--- src/rtl/can_pkg.sv ---
// Shared types and constants for the CAN frame-tail sequencer.
package can_pkg;

    typedef enum logic [2:0] {
        P_NONE,
        P_EOF,
        P_INTER,
        P_IDLE,
        P_FLAG,
        P_WAIT_REC,
        P_DELIM,
        P_INTEG
    } phase_t;

    typedef enum logic {
        K_ERROR    = 1'b0,
        K_OVERLOAD = 1'b1
    } kind_t;

    localparam int EOF_BITS   = 7;
    localparam int INTER_BITS = 3;
    localparam int FLAG_BITS  = 6;
    localparam int DELIM_BITS = 8;
    localparam int IDLE_BITS  = 11;

endpackage

--- src/rtl/can_frame_tail_sequencer_if.sv ---
// Protocol-FSM <-> frame-tail sequencer signal bundle.
interface can_frame_tail_sequencer_if;

    logic reset_mode_i;
    logic sample_point_i;
    logic sampled_bit_i;
    logic integrating_i;
    logic is_eof_i;
    logic is_inter_i;
    logic is_idle_i;
    logic is_error_frame_i;
    logic is_overload_frame_i;
    logic go_rx_inter_o;
    logic go_rx_idle_o;
    logic go_rx_id1_o;
    logic go_error_frame_o;
    logic go_overload_frame_o;
    logic overload_frame_ended_o;
    logic bus_free_o;
    logic tx_dominant_o;

    modport master (
        output reset_mode_i, sample_point_i, sampled_bit_i,
        output integrating_i, is_eof_i, is_inter_i, is_idle_i,
        output is_error_frame_i, is_overload_frame_i,
        input  go_rx_inter_o, go_rx_idle_o, go_rx_id1_o,
        input  go_error_frame_o, go_overload_frame_o,
        input  overload_frame_ended_o, bus_free_o, tx_dominant_o
    );

    modport slave (
        input  reset_mode_i, sample_point_i, sampled_bit_i,
        input  integrating_i, is_eof_i, is_inter_i, is_idle_i,
        input  is_error_frame_i, is_overload_frame_i,
        output go_rx_inter_o, go_rx_idle_o, go_rx_id1_o,
        output go_error_frame_o, go_overload_frame_o,
        output overload_frame_ended_o, bus_free_o, tx_dominant_o
    );

endinterface

--- src/rtl/can_bit_counter.sv ---
// Saturating bit counter with clear, enable and terminal-count compare.
module can_bit_counter #(
    parameter int CNT_W = 4
) (
    input  logic             clk_i,
    input  logic             rst_i,
    input  logic             clr,
    input  logic             en,
    input  logic [CNT_W-1:0] tc,
    output logic [CNT_W-1:0] cnt,
    output logic             tc_hit
);

    always_ff @(posedge clk_i or posedge rst_i) begin
        if (rst_i)
            cnt <= '0;
        else if (clr)
            cnt <= '0;
        else if (en && cnt != {CNT_W{1'b1}})
            cnt <= cnt + 1'b1;
    end

    assign tc_hit = (cnt == tc);

endmodule

--- src/rtl/can_frame_tail_sequencer.sv ---
// Bit sequencer for EOF, intermission, error/overload frames and bus integration.
module can_frame_tail_sequencer
    import can_pkg::*;
#(
    parameter int CNT_W = 4
) (
    input logic clk_i,
    input logic rst_i,
    can_frame_tail_sequencer_if.slave m
);

    localparam int B_INTER = 6;
    localparam int B_IDLE  = 5;
    localparam int B_ID1   = 4;
    localparam int B_ERR   = 3;
    localparam int B_OVL   = 2;
    localparam int B_OEND  = 1;
    localparam int B_FREE  = 0;

    localparam logic [CNT_W-1:0] TC_EOF   = CNT_W'(EOF_BITS - 1);
    localparam logic [CNT_W-1:0] TC_INTER = CNT_W'(INTER_BITS - 1);
    localparam logic [CNT_W-1:0] TC_FLAG  = CNT_W'(FLAG_BITS - 1);
    localparam logic [CNT_W-1:0] TC_DELIM = CNT_W'(DELIM_BITS - 1);
    localparam logic [CNT_W-1:0] TC_INTEG = CNT_W'(IDLE_BITS - 1);

    phase_t           phase_q, phase_d;
    kind_t            kind_q, kind_d;
    logic             tx_q, tx_d;
    logic [6:0]       pulse_q, pulse_d;
    logic [5:0]       flags, flags_q, rise;
    logic             cnt_clr, cnt_en, tc_hit, bit_v;
    logic [CNT_W-1:0] cnt, tc;

    assign flags = {m.is_error_frame_i, m.is_overload_frame_i, m.is_eof_i,
                    m.is_inter_i, m.is_idle_i, m.integrating_i};
    assign rise  = flags & ~flags_q;
    assign bit_v = m.sampled_bit_i;

    can_bit_counter #(.CNT_W(CNT_W)) u_cnt (
        .clk_i  (clk_i),
        .rst_i  (rst_i),
        .clr    (cnt_clr),
        .en     (cnt_en),
        .tc     (tc),
        .cnt    (cnt),
        .tc_hit (tc_hit)
    );

    always_comb begin
        tc = '0;
        unique case (phase_q)
            P_EOF:   tc = TC_EOF;
            P_INTER: tc = TC_INTER;
            P_FLAG:  tc = TC_FLAG;
            P_DELIM: tc = TC_DELIM;
            P_INTEG: tc = TC_INTEG;
            default: tc = '0;
        endcase
    end

    always_comb begin
        phase_d = phase_q;
        kind_d  = kind_q;
        tx_d    = tx_q;
        pulse_d = '0;
        cnt_clr = 1'b0;
        cnt_en  = 1'b0;
        if (m.reset_mode_i) begin
            phase_d = P_NONE;
            cnt_clr = 1'b1;
            tx_d    = 1'b0;
        end else if (|rise) begin
            // entry beats a coincident strobe; error/overload beat the rest
            cnt_clr = 1'b1;
            tx_d    = rise[5] | rise[4];
            if (rise[5]) begin
                phase_d = P_FLAG;
                kind_d  = K_ERROR;
            end else if (rise[4]) begin
                phase_d = P_FLAG;
                kind_d  = K_OVERLOAD;
            end else if (rise[3]) begin
                phase_d = P_EOF;
            end else if (rise[2]) begin
                phase_d = P_INTER;
            end else if (rise[1]) begin
                phase_d = P_IDLE;
            end else begin
                phase_d = P_INTEG;
            end
        end else if (m.sample_point_i) begin
            unique case (phase_q)
                P_EOF: begin
                    if (!bit_v) begin
                        pulse_d[tc_hit ? B_OVL : B_ERR] = 1'b1;
                        phase_d = P_NONE;
                    end else if (tc_hit) begin
                        pulse_d[B_INTER] = 1'b1;
                        phase_d = P_NONE;
                    end else begin
                        cnt_en = 1'b1;
                    end
                end
                P_INTER: begin
                    if (!bit_v) begin
                        pulse_d[tc_hit ? B_ID1 : B_OVL] = 1'b1;
                        phase_d = P_NONE;
                    end else if (tc_hit) begin
                        pulse_d[B_IDLE] = 1'b1;
                        phase_d = P_NONE;
                    end else begin
                        cnt_en = 1'b1;
                    end
                end
                P_IDLE: begin
                    if (!bit_v) begin
                        pulse_d[B_ID1] = 1'b1;
                        phase_d = P_NONE;
                    end
                end
                P_FLAG: begin
                    if (tc_hit) begin
                        tx_d    = 1'b0;
                        cnt_clr = 1'b1;
                        phase_d = P_WAIT_REC;
                    end else begin
                        cnt_en = 1'b1;
                    end
                end
                P_WAIT_REC: begin
                    // first recessive bit is delimiter bit 1
                    if (bit_v) begin
                        cnt_en  = 1'b1;
                        phase_d = P_DELIM;
                    end
                end
                P_DELIM: begin
                    if (!bit_v) begin
                        pulse_d[B_ERR] = 1'b1;
                        phase_d = P_FLAG;
                        kind_d  = K_ERROR;
                        tx_d    = 1'b1;
                        cnt_clr = 1'b1;
                    end else if (tc_hit) begin
                        pulse_d[B_INTER] = 1'b1;
                        pulse_d[B_OEND]  = (kind_q == K_OVERLOAD);
                        phase_d = P_NONE;
                    end else begin
                        cnt_en = 1'b1;
                    end
                end
                P_INTEG: begin
                    if (!bit_v) begin
                        cnt_clr = 1'b1;
                    end else if (tc_hit) begin
                        pulse_d[B_FREE] = 1'b1;
                        phase_d = P_NONE;
                    end else begin
                        cnt_en = 1'b1;
                    end
                end
                default: ;
            endcase
        end
    end

    always_ff @(posedge clk_i or posedge rst_i) begin
        if (rst_i) begin
            phase_q <= P_NONE;
            kind_q  <= K_ERROR;
            tx_q    <= 1'b0;
            pulse_q <= '0;
            flags_q <= '0;
        end else begin
            phase_q <= phase_d;
            kind_q  <= kind_d;
            tx_q    <= tx_d;
            pulse_q <= pulse_d;
            flags_q <= flags;
        end
    end

    assign m.go_rx_inter_o          = pulse_q[B_INTER];
    assign m.go_rx_idle_o           = pulse_q[B_IDLE];
    assign m.go_rx_id1_o            = pulse_q[B_ID1];
    assign m.go_error_frame_o       = pulse_q[B_ERR];
    assign m.go_overload_frame_o    = pulse_q[B_OVL];
    assign m.overload_frame_ended_o = pulse_q[B_OEND];
    assign m.bus_free_o             = pulse_q[B_FREE];
    assign m.tx_dominant_o          = tx_q;

endmodule

--- src/flat_wrapper.sv ---
// flat-port wrapper written by rule: the top's interface ports become plain ports
module can_frame_tail_sequencer_flat import can_pkg::*;
#(
    parameter int CNT_W = 4
)
  (clk_i, rst_i, m_reset_mode_i, m_sample_point_i, m_sampled_bit_i, m_integrating_i, m_is_eof_i, m_is_inter_i, m_is_idle_i, m_is_error_frame_i, m_is_overload_frame_i, m_go_rx_inter_o, m_go_rx_idle_o, m_go_rx_id1_o, m_go_error_frame_o, m_go_overload_frame_o, m_overload_frame_ended_o, m_bus_free_o, m_tx_dominant_o);
  can_frame_tail_sequencer_if m_i ();
  input logic clk_i;
  input logic rst_i;
  input wire logic [$bits(m_i.reset_mode_i)-1:0] m_reset_mode_i;
  input wire logic [$bits(m_i.sample_point_i)-1:0] m_sample_point_i;
  input wire logic [$bits(m_i.sampled_bit_i)-1:0] m_sampled_bit_i;
  input wire logic [$bits(m_i.integrating_i)-1:0] m_integrating_i;
  input wire logic [$bits(m_i.is_eof_i)-1:0] m_is_eof_i;
  input wire logic [$bits(m_i.is_inter_i)-1:0] m_is_inter_i;
  input wire logic [$bits(m_i.is_idle_i)-1:0] m_is_idle_i;
  input wire logic [$bits(m_i.is_error_frame_i)-1:0] m_is_error_frame_i;
  input wire logic [$bits(m_i.is_overload_frame_i)-1:0] m_is_overload_frame_i;
  output wire logic [$bits(m_i.go_rx_inter_o)-1:0] m_go_rx_inter_o;
  output wire logic [$bits(m_i.go_rx_idle_o)-1:0] m_go_rx_idle_o;
  output wire logic [$bits(m_i.go_rx_id1_o)-1:0] m_go_rx_id1_o;
  output wire logic [$bits(m_i.go_error_frame_o)-1:0] m_go_error_frame_o;
  output wire logic [$bits(m_i.go_overload_frame_o)-1:0] m_go_overload_frame_o;
  output wire logic [$bits(m_i.overload_frame_ended_o)-1:0] m_overload_frame_ended_o;
  output wire logic [$bits(m_i.bus_free_o)-1:0] m_bus_free_o;
  output wire logic [$bits(m_i.tx_dominant_o)-1:0] m_tx_dominant_o;
  assign m_i.reset_mode_i = m_reset_mode_i;
  assign m_i.sample_point_i = m_sample_point_i;
  assign m_i.sampled_bit_i = m_sampled_bit_i;
  assign m_i.integrating_i = m_integrating_i;
  assign m_i.is_eof_i = m_is_eof_i;
  assign m_i.is_inter_i = m_is_inter_i;
  assign m_i.is_idle_i = m_is_idle_i;
  assign m_i.is_error_frame_i = m_is_error_frame_i;
  assign m_i.is_overload_frame_i = m_is_overload_frame_i;
  assign m_go_rx_inter_o = m_i.go_rx_inter_o;
  assign m_go_rx_idle_o = m_i.go_rx_idle_o;
  assign m_go_rx_id1_o = m_i.go_rx_id1_o;
  assign m_go_error_frame_o = m_i.go_error_frame_o;
  assign m_go_overload_frame_o = m_i.go_overload_frame_o;
  assign m_overload_frame_ended_o = m_i.overload_frame_ended_o;
  assign m_bus_free_o = m_i.bus_free_o;
  assign m_tx_dominant_o = m_i.tx_dominant_o;
  can_frame_tail_sequencer #(.CNT_W(CNT_W)) u_core (.clk_i(clk_i), .rst_i(rst_i), .m(m_i));
endmodule
--- config.mk ---
export PLATFORM = asap7
export DESIGN_NAME = can_frame_tail_sequencer_flat
export DESIGN_NICKNAME = d
export VERILOG_FILES = /design/src/rtl/can_pkg.sv /design/src/rtl/can_frame_tail_sequencer_if.sv /design/src/rtl/can_bit_counter.sv /design/src/rtl/can_frame_tail_sequencer.sv /design/src/flat_wrapper.sv
export SDC_FILE = /design/constraint.sdc
export NUM_CORES = 1
export LEC_CHECK = 0
export BUFFER_PORTS_ARGS = -buffer_cell BUFx2_ASAP7_75t_R
export CAP_MARGIN = 15
export CORE_UTILIZATION = 52
export CORNER = TC
export DETAILED_ROUTE_END_ITERATION = 16
export HOLD_SLACK_MARGIN = 5.0
export PLACE_DENSITY_LB_ADDON = 0.25
export SLEW_MARGIN = 20
export SYNTH_ARGS = -nofsm -noshare
export SYNTH_HDL_FRONTEND = slang
export SYNTH_HIERARCHICAL = 1
export SYNTH_MINIMUM_KEEP_SIZE = 0
export SYNTH_SLANG_ARGS = --single-unit
--- constraint.sdc ---
# times in ps, capacitances in fF
create_clock -name clk_i -period 430 [get_ports clk_i]
set_input_delay 43 -clock clk_i [delete_from_list [all_inputs] [get_ports clk_i]]
set_output_delay 43 -clock clk_i [all_outputs]
set_load 2 [all_outputs]
# [Word level (Yosys, flattened, before mapping)]
# Cells that the tools add are included.
[word_totals] regBits=22 input_bits=11 elab_cells=115
[op_classes] reduce_logical=16 bitwise_logic=4 muxes=68 add_sub_neg=1 order_cmp=4 eq_ne=16
[ops] operator="$ge 32x1->1 const B" count=2
[ops] operator="$lt 32x5->1 const B" count=2
[ops] operator="$mux 3" count=16
[ops] operator="$mux 1" count=31
[ops] operator="$mux 7" count=3
[ops] operator="$pmux 4 s5" count=1
[ops] operator="$pmux 1 s3" count=6
[ops] operator="$pmux 3 s6" count=1
[ops] operator="$ne 4x3->1 const B" count=4
[ops] operator="$eq 3x3->1 const B" count=4
[ops] operator="$mux 4" count=2
[ops] operator="$pmux 1 s2" count=4
[ops] operator="$reduce_bool 8->1" count=1
[ops] operator="$and 6x6->6" count=1
[ops] operator="$demux 1 s3" count=2
[ops] operator="$eq 3x2->1 const B" count=2
[ops] operator="$mux 6" count=1
[ops] operator="$not 6->6" count=1
[ops] operator="$reduce_and 6->1" count=1
[ops] operator="$reduce_bool 2->1" count=3
[ops] operator="$reduce_or 6->1" count=1
[ops] operator="$mux 5" count=1
[ops] operator="$reduce_and 5->1" count=1
[ops] operator="$add 4x1->4 const B" count=1
[ops] operator="14 further kinds" count=17

# [Longest topological paths before layout]
# Gate-level depths: netlist (run 1).
[logic_depth] word_depth=13 mapped_depth=12

# [Hierarchy]
# The synthesis (run 1) kept the hierarchy.
[modules_own_cells] mod="can_frame_tail_sequencer" area_each_um2=16.184 seq_area_each_um2=6.823 instances=1 cells_each=122
[modules_own_cells] mod="can_bit_counter" area_each_um2=4.010 seq_area_each_um2=1.516 instances=1 cells_each=29

# [Worst setup path after synthesis (run 1)]
# Ideal clock, no wire load.
[synth_timing] path_type="register -> register" startpoint="reg u_core.phase_q[2]" endpoint="reg u_core.u_cnt.cnt[2]" stages_incl_launch_ff=12 required_ps=410.5 path_buffers=1 arrival_ps=393.1 period_less_slack_ps=412.6 slack_ps=17.4 path_cell_list="DFFASRHQNx1 BUFx2 AND2x2 XNOR2x2 XOR2x2 AND4x1 INVx1 OA21x2 OA21x2 INVx1 OR5x1 OA211x2"
[synth_via] elab_chain_cells=11
[synth_lines] element="from (decl)" line_no="can_frame_tail_sequencer.sv:26" rtl="phase_t phase_q, phase_d;"
[synth_lines] element="from (signal assigned)" line_no="can_frame_tail_sequencer.sv:175" rtl="phase_q <= phase_d;"
[synth_lines] element="$eq 3x3->1, or another cell as far along" line_no="can_frame_tail_sequencer.sv:51" rtl="unique case (phase_q)"
[synth_lines] element="$pmux 4 s5 (*)" line_no="can_frame_tail_sequencer.sv:51"
[synth_lines] element="via u_core.tc[1]" line_no="can_frame_tail_sequencer.sv:32" rtl="logic [CNT_W-1:0] cnt, tc;"
[synth_lines] element="$eq 4x4->1 (*)" line_no="can_bit_counter.sv:23" rtl="assign tc_hit = (cnt == tc);"
[synth_lines] element="via u_core.tc_hit" line_no="can_frame_tail_sequencer.sv:31" rtl="logic cnt_clr, cnt_en, tc_hit, bit_v;"
[synth_lines] element="$mux 1 (*)"
[synth_lines] element="$mux 1" line_no="can_frame_tail_sequencer.sv:105" rtl="if (!bit_v) begin"
[synth_lines] element="$pmux 1 s3 (*)" line_no="can_frame_tail_sequencer.sv:92" rtl="unique case (phase_q)"
[synth_lines] element="$mux 1 (*)" line_no="can_frame_tail_sequencer.sv:91" rtl="end else if (m.sample_point_i) begin"
[synth_lines] element="$mux 1 (*)" line_no="can_frame_tail_sequencer.sv:72" rtl="end else if (|rise) begin"
[synth_lines] element="$mux 1 (*)" line_no="can_frame_tail_sequencer.sv:68" rtl="if (m.reset_mode_i) begin"
[synth_lines] element="via u_core.cnt_en" line_no="can_frame_tail_sequencer.sv:31"
[synth_lines] element="$logic_and 1x1->1 (*)" line_no="can_bit_counter.sv:19" rtl="else if (en && cnt != {CNT_W{1'b1}})"
[synth_lines] element="$reduce_bool 2->1 (no line) (*)"
[synth_lines] element="to (signal assigned)" line_no="can_bit_counter.sv:20" rtl="cnt <= cnt + 1'b1;"
[synth_lines] element="to (decl)" line_no="can_bit_counter.sv:10" rtl="output logic [CNT_W-1:0] cnt,"
# The timed path passes the listed nets; every way through them passes the cells marked *.
# A chain may end at the register's enable or synchronous reset.

# [Worst setup path in the final report (run 1)]
# Same ends and word-level chain as after synthesis.

==> impl_results.md, run 1 <==
- Worst clock skew: 4.37 ps
- Routed length per instance: 1.53 µm
- Leakage: 16.7 nW
- Worst-Margin Slew: 152 ps
- Outcome: complete, no violations
- P per Cell Area: 4510 nW/µm²
- H-tree Lvls: 1
- Crit-path max FO: 8
- Max cap viols: 0
- Sequential share of the synthesized area: 41.3%
- DR vias/cell: 6.28
- Drt initial violations: 18
- CTS tree: done
- First-pass GRT wire length: 605 µm
- Critical R2R Capture: u_core/u_cnt/cnt[2]
- CP required: 465 ps
- Port bufs: 18
- Register Area: 8.34 µm²
- Hold Crit Endpoint: u_core/m.tx_dominant_o
- Worst Setup End Kind: flip-flop
- Ys flop type: DFFASRHQNx1
- Final HPWL DP: 293 µm
- Critical path class: reg -> reg
- Clock slew at reported path FFs: 37 ps
- Final setup violation count: 0
- Reg2Reg Depth: 11
- Maximum VDD drop: 1.53 mV
- Drt drc: 0
- Power Total: 0.000109 W
- Multi-input logic area: 9.93 µm²
- Most frequent cells in the layout: BUFx2 (28), INVx1 (22), DFFASRHQNx1 (22), TIEHIx1 (22), AND3x1 (13)
- GPL Wtd Cong: 0.520
- CTS root buffer: BUFx2
- Pin count of the biggest net entering global routing: 19
- Core Region: 36.6 µm²
- Hold Crit Start: m_reset_mode_i
- Crit Reg-Reg Startpoint: u_core/phase_q[2]
- CTS Buf Count: 3
- Total number of vias: 1,506
- Setup crit start kind: flip-flop
- Vias in the first global route: 1,361
- Final antenna-violating net count: 0
- Diodes inserted: 0
- Fillers: 197
- Clock Latency Late Sink: 47 ps
- Syn Area/Cell: 0.134 µm²
- Area growth syn-to-layout: 19.6%
- Hold Fails Final Rpt: 0
- Fraction of layout instances using a drive strength above 1: 39.3%
- Mapped cell area: 20.2 µm²
- Hold Slack: 7.88 ps
- Mapped Cells: 151
- Clk sinks: 22
- Initial Utilization: 55.2%
- Final period util: 96.3%
- Yosys warning total: 34
- Arr. time, crit path: 449 ps
- Hold Path Depth: 2
- Max Freq: 2420 MHz
- Gr usage total: 6.99%
- RSZ-0062 raised after global routing: no
- CTS Buffer Depth: 2
- Hold Crit Class: in -> reg
- Asr flop ratio synth: 100%
- Overall routed net length: 368 µm
- Final Critical Period: 414 ps
- Most common cell after layout, fill and taps aside: BUFx2
- Pre-Repair DR Iteration Count: 3
- Sum Neg Setup Slack: 0 ps
- Die Y: 8.23 µm
- Post-CTS sizing: 0
- Top-Level Pins: 19
- Nets: 209
- Worst reg2reg setup slack: 16 ps
- Die width: 8.23 µm
- Slew margin rel.: 52.6%
- Row cnt: 22
- Total global routing overflow: 0
- Yosys reg bits: 22
- Yosys cell types: 35
- Slew Limit Fails: 0
- Die area: 67.7 µm²
per-stage QoR:
step                      util, %  cell area, µm²  cells  worst slack [ps]
final                        66.1            24.2    240              16.1
after global routing         66.1            24.2    240              8.07
after CTS                    66.1            24.2    240              20.8
after detailed placement     64.1            23.4    230              24.6
after global placement       64.1            23.4    230              37.7
after floorplan                 -            21.1    171              17.4
cell usage after synthesis, types with 4 or more instances:
cell type | n | area (µm²)
DFFASRHQNx1 | 22 | 8.34
XOR2x2 | 4 | 0.642
OA21x2 | 8 | 0.816
AND4x1 | 5 | 0.510
INVx1 | 22 | 0.962
AND3x1 | 13 | 1.14
AO21x1 | 11 | 0.962
NOR2x1 | 5 | 0.437
OA211x2 | 9 | 1.05
AND2x2 | 9 | 0.787
BUFx2 | 4 | 0.292
OR3x1 | 4 | 0.350
worst max path at each step:
stage	start	endpoint	slack, ps	cells after the start
6_report	u_core/phase_q[2]	u_core/u_cnt/cnt[2]	16	11
5_1_grt	u_core/phase_q[2]	u_core/u_cnt/cnt[2]	8	11
2_1_floorplan	u_core/phase_q[2]	u_core/u_cnt/cnt[2]	17	11
3_5_place_dp	u_core/phase_q[2]	u_core/u_cnt/cnt[2]	25	11
3_3_place_gp	u_core/phase_q[2]	u_core/u_cnt/cnt[2]	38	11
4_1_cts	u_core/phase_q[2]	u_core/u_cnt/cnt[2]	21	11
worst max-delay path, stage by stage (launching register included):
cell and delay, ps:
DFFASRHQNx1 85, INVx1 21, AND2x2 27, OR2x2 24, XOR2x2 32, AND4x1 49, INVx1 32, OA21x2 27
OA21x2 27, INVx1 21, OR5x1 27, OA211x2 26
power breakdown:
part	internal [W]	total, W	switching [W]
clock network	0.00000733	0.0000249	0.0000176
logic	0.0000192	0.0000403	0.0000212
registers	0.0000417	0.0000438	0.00000216
total	0.0000682	0.000109	0.0000409
registers in the layout (all words and copies together) (netlist names):
register / count
u_core/pulse_q: 7
u_core/flags_q: 6
u_core/u_cnt/cnt: 4
u_core/phase_q: 3
u_core/kind_q: 1
u_core/m.tx_dominant_o: 1
logic make-up (layout without fill, tap and decap cells):
group,after synthesis,count (layout),synth area share [%]
AO/OA/AOI/OAI,38,38,21.4
XOR/XNOR,5,5,3.97
buffers and inverters,33,58,9.10
flip-flops,22,22,41.3
other,2,22,0.433
AND/OR/NAND/NOR,51,51,23.8
routing by layer:
layer	track usage [%]	vias up	wire, µm
M4	2.15	14	41
M1	-	586	-
M6	0	0	0
M2	14.3	794	113
M7	0	-	0
M5	2.71	0	16
M3	14.9	112	196
cell type report:
type	instances	share of cell area (%)
repair buffers	30	9.35
well taps	44	5.31
flip-flops and latches	22	34.5
multi-input cells	94	41.1
inverters	25	4.83
tie cells	22	3.98
clock buffers	3	0.905
what timing repair did:
action | in CTS | in global routing
hold buffers | 7 | 0
setup buffers | 0 | 0
endpoints found under the hold margin | 10 | 0
Note: power is estimated with default switching activity, not from simulation.
==> run 2, diff against run 1 <==
- ABC_CLOCK_PERIOD_IN_PS: not set -> 430
- PLACE_DENSITY: not set -> 0.8
- PLACE_DENSITY_LB_ADDON: 0.25 -> not set
==> run 2 against run 1 <==
  * Fmax grew 1.5%
  * Non-clock buffer count is the same
  * Largest cell class unchanged
  * Wire length decreased by 3.8%
  * Critical path depth is the same
  * Final cell count unchanged
  * Via count is 0.13% higher
  * Global-route usage fell by 0.18 points
==> impl_results.md, run 2 (same netlist as run 1, synthesis figures left out) <==
- CTS root buffer: BUFx2
- Hold Crit Endpoint: u_core/flags_q[1]
- Worst Setup End Kind: flip-flop
- CTS Buffer Depth: 2 (unchanged)
- Hold Path Depth: 2 (unchanged)
- Most frequent cells in the layout: BUFx2 (28), INVx1 (22), DFFASRHQNx1 (22), TIEHIx1 (22), AND3x1 (13)
- Slew Limit Fails: 0 (unchanged)
- Initial Utilization: 55.2% (unchanged)
- Max reg flops: 7 (unchanged)
- Crit Reg-Reg Startpoint: u_core/phase_q[0]
- Final antenna-violating net count: 0 (unchanged)
- Drt initial violations: 26 (+8)
- Sum Neg Setup Slack: 0 ps (unchanged)
- Maximum VDD drop: 1.59 mV (+3.9%)
- Pre-Repair DR Iteration Count: 3 (unchanged)
- Crit-path max FO: 11 (+3)
- Reg2Reg Depth: 11 (unchanged)
- Worst-Margin Slew: 150 ps (-1.21 ps)
- Hold Crit Class: in -> reg
- Max cap viols: 0 (unchanged)
- M4 global-route usage: 1.60% (-0.55 points)
- Area growth syn-to-layout: 19.6% (unchanged)
- Clock Latency Late Sink: 46 ps (about the same)
- Top Usage Layer GRT: M2
- Hold Slack: 9.91 ps (+2.02 ps)
- Critical R2R Capture: u_core/u_cnt/cnt[2]
- Die area: 67.7 µm² (unchanged)
- Design area: 24.2 µm² (unchanged)
- Die width: 8.23 µm (unchanged)
- Setup slack at placement: 31.0 ps (+6.40 ps)
- Overall routed net length: 354 µm (-3.8%)
- Total number of vias: 1,508 (+0.13%)
- Largest reg by FF count: u_core/pulse_q
- Clock slew at reported path FFs: 35 ps (-2 ps)
- Outcome: complete, no violations
- CTS Buf Count: 3 (unchanged)
- Largest registers: u_core/pulse_q: 7 flops, u_core/flags_q: 6 flops, u_core/u_cnt/cnt: 4 flops
- Final setup violation count: 0 (unchanged)
- Core Region: 36.6 µm² (unchanged)
- Global routing M3 resource utilization: 14.1% (-0.81 points)
- Arr. time, crit path: 442 ps (-6 ps)
- Final period util: 94.9% (-1.4 points)
- Row cnt: 22 (unchanged)
- P per Cell Area: 4490 nW/µm² (-0.54%)
- Post-CTS sizing: 0 (unchanged)
- CP required: 464 ps (about the same)
- H-tree Lvls: 1 (unchanged)
- Worst reg2reg setup slack: 22 ps (+6 ps)
- CTS tree: done
- Setup crit start kind: flip-flop
- Max Freq: 2450 MHz (+1.5%)
- RSZ-0062 raised after global routing: no
- M2 usage: 14.9% (+0.59 points)
- Setup WS post-layout: 22.0 ps (+5.96 ps)
- M2 Wirelength: 129 µm (+14%)
- Gr usage total: 6.81% (-0.18 points)
- Leakage: 16.7 nW (unchanged)
- Fillers: 207 (+5.1%)
- First-pass GRT wire length: 597 µm (-1.3%)
- Hold Crit Start: m_is_idle_i
- Clk sinks: 22 (unchanged)
- DR vias/cell: 6.28 (+0.13%)
- Slew margin rel.: 53.0% (+0.38 points)
- Final HPWL DP: 280 µm (-4.3%)
- Die Y: 8.23 µm (unchanged)
- Worst clock skew: 3.83 ps (-0.540 ps)
- Pin count of the biggest net entering global routing: 19 (unchanged)
- Dpl cell area: 23.4 µm² (unchanged)
- Port bufs: 18 (unchanged)
- Vias in the first global route: 1,383 (+1.6%)
- M4 WL: 25 µm (-39%)
- Diodes inserted: 0 (unchanged)
- GPL Wtd Cong: 0.512 (-1.6%)
- Critical path class: reg -> reg
- Routed length per instance: 1.48 µm (-3.8%)
- Most common cell after layout, fill and taps aside: BUFx2
- Total global routing overflow: 0 (unchanged)
- M3 WL post-DR: 185 µm (-5.6%)
- Hold Fails Final Rpt: 0 (unchanged)
- Final Critical Period: 408 ps (-5.96 ps)
- Fraction of layout instances using a drive strength above 1: 39.3% (unchanged)
- Power Total: 0.000108 W (-0.54%)
- Drt drc: 0 (unchanged)
- Nets: 209 (unchanged)
- Top-Level Pins: 19 (unchanged)
-- run 2: timing repair --
item,4_1_cts,5_1_grt
hold endpoints to repair,10,0
setup buffers,0,0
hold buffers,7,0
-- run 2: report_power, final --
| part | internal (W) | leakage, nW | switching [W] | total, W |
|---|---|---|---|---|
| Sequential | 0.0000417 | 3.43 | 0.00000198 | 0.0000437 |
| Clock | 0.00000732 | 0.205 | 0.0000170 | 0.0000243 |
| Combinational | 0.0000192 | 13.1 | 0.0000213 | 0.0000405 |
-- run 2: per-stage QoR --
stage	util [%]	std cells
final	66.1	240
after detailed placement	64.1	230
after floorplan	-	171
after CTS	66.1	240
after global routing	66.1	240
after global placement	64.1	230
-- run 2: area by class of cell --
type | count | area, µm² | share of cell area, %
multi-input combinational | 94 | 9.93 | 41.1
timing repair buffer | 30 | 2.26 | 9.35
inverter | 25 | 1.17 | 4.83
tie | 22 | 0.962 | 3.98
sequential | 22 | 8.34 | 34.5
tap | 44 | 1.28 | 5.31
clock buffer | 3 | 0.219 | 0.905
-- run 2: critical path, cell delays in order, from the launching register on --
cell         delay [ps]
DFFASRHQNx1          67
BUFx3                32
AND2x2               27
OR2x2                24
XOR2x2               32
AND4x1               48
INVx1                32
OA21x2               27
OA21x2               28
INVx1                21
OR5x1                28
OA211x2              26
-- run 2: layer usage --
layer,share of wire [%],up-vias
M1,-,586
M4,7.1,13
M7,0,-
M6,0,0
M2,36,825
M3,52,84
M5,4.0,0
-- run 2: worst max-delay path by stage --
stage / start / to / slack, ps / depth (start not counted)
after global placement: u_core/phase_q[0] / u_core/phase_q[0] / 41 / 10
after floorplan: u_core/phase_q[2] / u_core/u_cnt/cnt[2] / 17 / 11
after detailed placement: u_core/phase_q[0] / u_core/u_cnt/cnt[2] / 31 / 11
after CTS: u_core/phase_q[2] / u_core/u_cnt/cnt[2] / 27 / 11
final: u_core/phase_q[0] / u_core/u_cnt/cnt[2] / 22 / 11
after global routing: u_core/phase_q[0] / u_core/u_cnt/cnt[2] / 14 / 11
==> run 3, diff against run 2 <==
==> constraint.sdc (replaced) <==
# times in ps, capacitances in fF
create_clock -name clk_i -period 430 [get_ports clk_i]
set_input_delay 86 -clock clk_i [delete_from_list [all_inputs] [get_ports clk_i]]
set_output_delay 86 -clock clk_i [all_outputs]
set_load 2 [all_outputs]
==> run 3 against run 2 <==
  * Clock power about the same
  * Power down 0.93%
  * Sequential share of layout area up 0.74 points
  * Non-clock buffer count down 7
  * Largest cell class unchanged
  * Largest power group unchanged
==> impl_results.md, run 3 (same netlist as run 1, synthesis figures left out) <==
- Outcome: complete, no violations
- Clock Latency Late Sink: 47 ps (about the same)
- Row cnt: 22 (unchanged)
- Slew Limit Fails: 0 (unchanged)
- H-tree Lvls: 1 (unchanged)
- Pre-Repair DR Iteration Count: 2 (-1)
- CP cell instances: BUFx3 -> AND2x2 -> OR2x2 -> XOR2x2 -> AND4x1 -> INVx1 -> OA21x2 -> OA21x2 -> INVx1 -> OR5x1 -> OA211x2
- Drt drc: 0 (unchanged)
- CP required: 464 ps (about the same)
- Worst Path Buf+Inv: 3 (unchanged)
- Placed cell count: 230 (unchanged)
- Core Region: 36.6 µm² (unchanged)
- Worst setup path endpoint: u_core/u_cnt/cnt[2]
- Final HPWL DP: 280 µm (unchanged)
- Maximum VDD drop: 1.59 mV (-0.16%)
- Largest reg by FF count: u_core/pulse_q
- Gr usage total: 6.66% (-0.15 points)
- Critical R2R Capture: u_core/u_cnt/cnt[2]
- Slew margin rel.: 52.7% (-0.35 points)
- Worst Setup End Kind: flip-flop
- Final setup violation count: 0 (unchanged)
- Final period util: 94.9% (about the same)
- CP top delay family: simple AND/OR/NAND/NOR gates
- Post-CTS Hold Buffers: 0 (-7)
- First-pass GRT wire length: 583 µm (-2.3%)
- Die area: 67.7 µm² (unchanged)
- Post-CTS sizing: 0 (unchanged)
- Area growth syn-to-layout: 17.1%
- DR vias/cell: 6.40 (+1.8%)
- P per Cell Area: 4540 nW/µm² (+1.2%)
- Worst path slowest cell: DFFASRHQNx1
- Largest registers: u_core/pulse_q: 7 flops, u_core/flags_q: 6 flops, u_core/u_cnt/cnt: 4 flops
- Total global routing overflow: 0 (unchanged)
- Worst reg2reg setup slack: 22 ps (about the same)
- Hold Crit Class: in -> reg
- CP Launch Point: u_core/phase_q[0]
- Crit path depth: 11 (unchanged)
- Total number of vias: 1,491 (-1.1%)
- Vias in the first global route: 1,344 (-2.8%)
- Overall routed net length: 351 µm (-0.85%)
- Top-Level Pins: 19 (unchanged)
- Max reg flops: 7 (unchanged)
- Finished Layout Cells: 233 (-2.9%)
- Diodes inserted: 0 (unchanged)
- Final Critical Period: 408 ps (+0.208 ps)
- Routed length per instance: 1.51 µm (+2.1%)
- Reg2Reg Depth: 11 (unchanged)
- Most frequent cells in the layout: INVx1 (22), DFFASRHQNx1 (22), TIEHIx1 (22), BUFx2 (21), AND3x1 (13)
- Die width: 8.23 µm (unchanged)
- Crit-path max FO: 11 (unchanged)
- GPL Wtd Cong: 0.512 (unchanged)
- CTS Buf Count: 3 (unchanged)
- Clock slew at reported path FFs: 35 ps (about the same)
- Worst-Margin Slew: 151 ps (+1.13 ps)
- Critical path class: reg -> reg
- Sum Neg Setup Slack: 0 ps (unchanged)
- Max cap viols: 0 (unchanged)
- Hold Fails Final Rpt: 0 (unchanged)
- Crit Reg-Reg Startpoint: u_core/phase_q[0]
- CTS root buffer: BUFx2
- Fraction of layout instances using a drive strength above 1: 37.0% (-2.2 points)
- Clk sinks: 22 (unchanged)
- Setup WS post-layout: 21.8 ps (-0.208 ps)
- Pin count of the biggest net entering global routing: 19 (unchanged)
- Nets: 202 (-3.3%)
- Worst clock skew: 3.75 ps (-0.0705 ps)
- Max incr delay on CP: 67 ps (about the same)
- Die Y: 8.23 µm (unchanged)
- Drt initial violations: 29 (+12%)
- CTS tree: done
- RSZ-0062 raised after global routing: no
- CTS Buffer Depth: 2 (unchanged)
- Max Freq: 2450 MHz (about the same)
- Setup crit start kind: flip-flop
- Hold Crit Start: m_is_idle_i
- Setup slack at placement: 31.0 ps (unchanged)
- Final antenna-violating net count: 0 (unchanged)
- Leakage: 16.2 nW (-2.9%)
- Initial Utilization: 55.2% (unchanged)
- Port bufs: 18 (unchanged)
- Setup Buffers After CTS: 0 (unchanged)
- Arr. time, crit path: 443 ps (about the same)
- Power Total: 0.000107 W (-0.93%)
run 3: where the power goes:
part	switching [W]	leakage, nW	internal [W]
registers	0.00000197	3.43	0.0000417
clock network	0.0000171	0.205	0.00000732
logic	0.0000210	12.6	0.0000184
total	0.0000401	16.2	0.0000674
run 3: layer usage:
metal	GRT usage, %	wire length (µm)	vias to the layer above
M1	-	-	572
M2	14.2	121	819
M3	14.1	186	87
M4	1.66	28	13
M5	2.51	14	0
M6	0	0	0
M7	0	0	-
run 3: how the worst min path moves through the flow:
stage,endpoint,slack [ps],depth (start not counted)
after floorplan,u_core/pulse_q[1],62,2
after global placement,u_core/pulse_q[1],65,2
after detailed placement,u_core/pulse_q[1],67,2
after CTS,u_core/flags_q[1],35,1
after global routing,u_core/flags_q[1],33,1
final,u_core/flags_q[1],36,1
run 3: through the flow:
step | hold WS [ps] | util (%) | area [µm²]
2_1_floorplan | 61.5 | - | 21.1
3_3_place_gp | 65.0 | 64.1 | 23.4
3_5_place_dp | 66.5 | 64.1 | 23.4
4_1_cts | 34.6 | 64.7 | 23.6
5_1_grt | 32.8 | 64.7 | 23.6
6_report | 35.6 | 64.7 | 23.6
run 3: worst register-to-register path: stages (launching register included):
cell         delay [ps]
DFFASRHQNx1          67
BUFx3                32
AND2x2               28
OR2x2                24
XOR2x2               32
AND4x1               48
INVx1                33
OA21x2               28
OA21x2               28
INVx1                21
OR5x1                28
OA211x2              26
run 3: final cells by class:
cell class | count | area (µm²)
inverters | 25 | 1.17
repair buffers | 23 | 1.75
well taps | 44 | 1.28
multi-input cells | 94 | 9.93
fillers | 209 | 12.9
flip-flops and latches | 22 | 8.34
tie cells | 22 | 0.962
clock buffers | 3 | 0.219
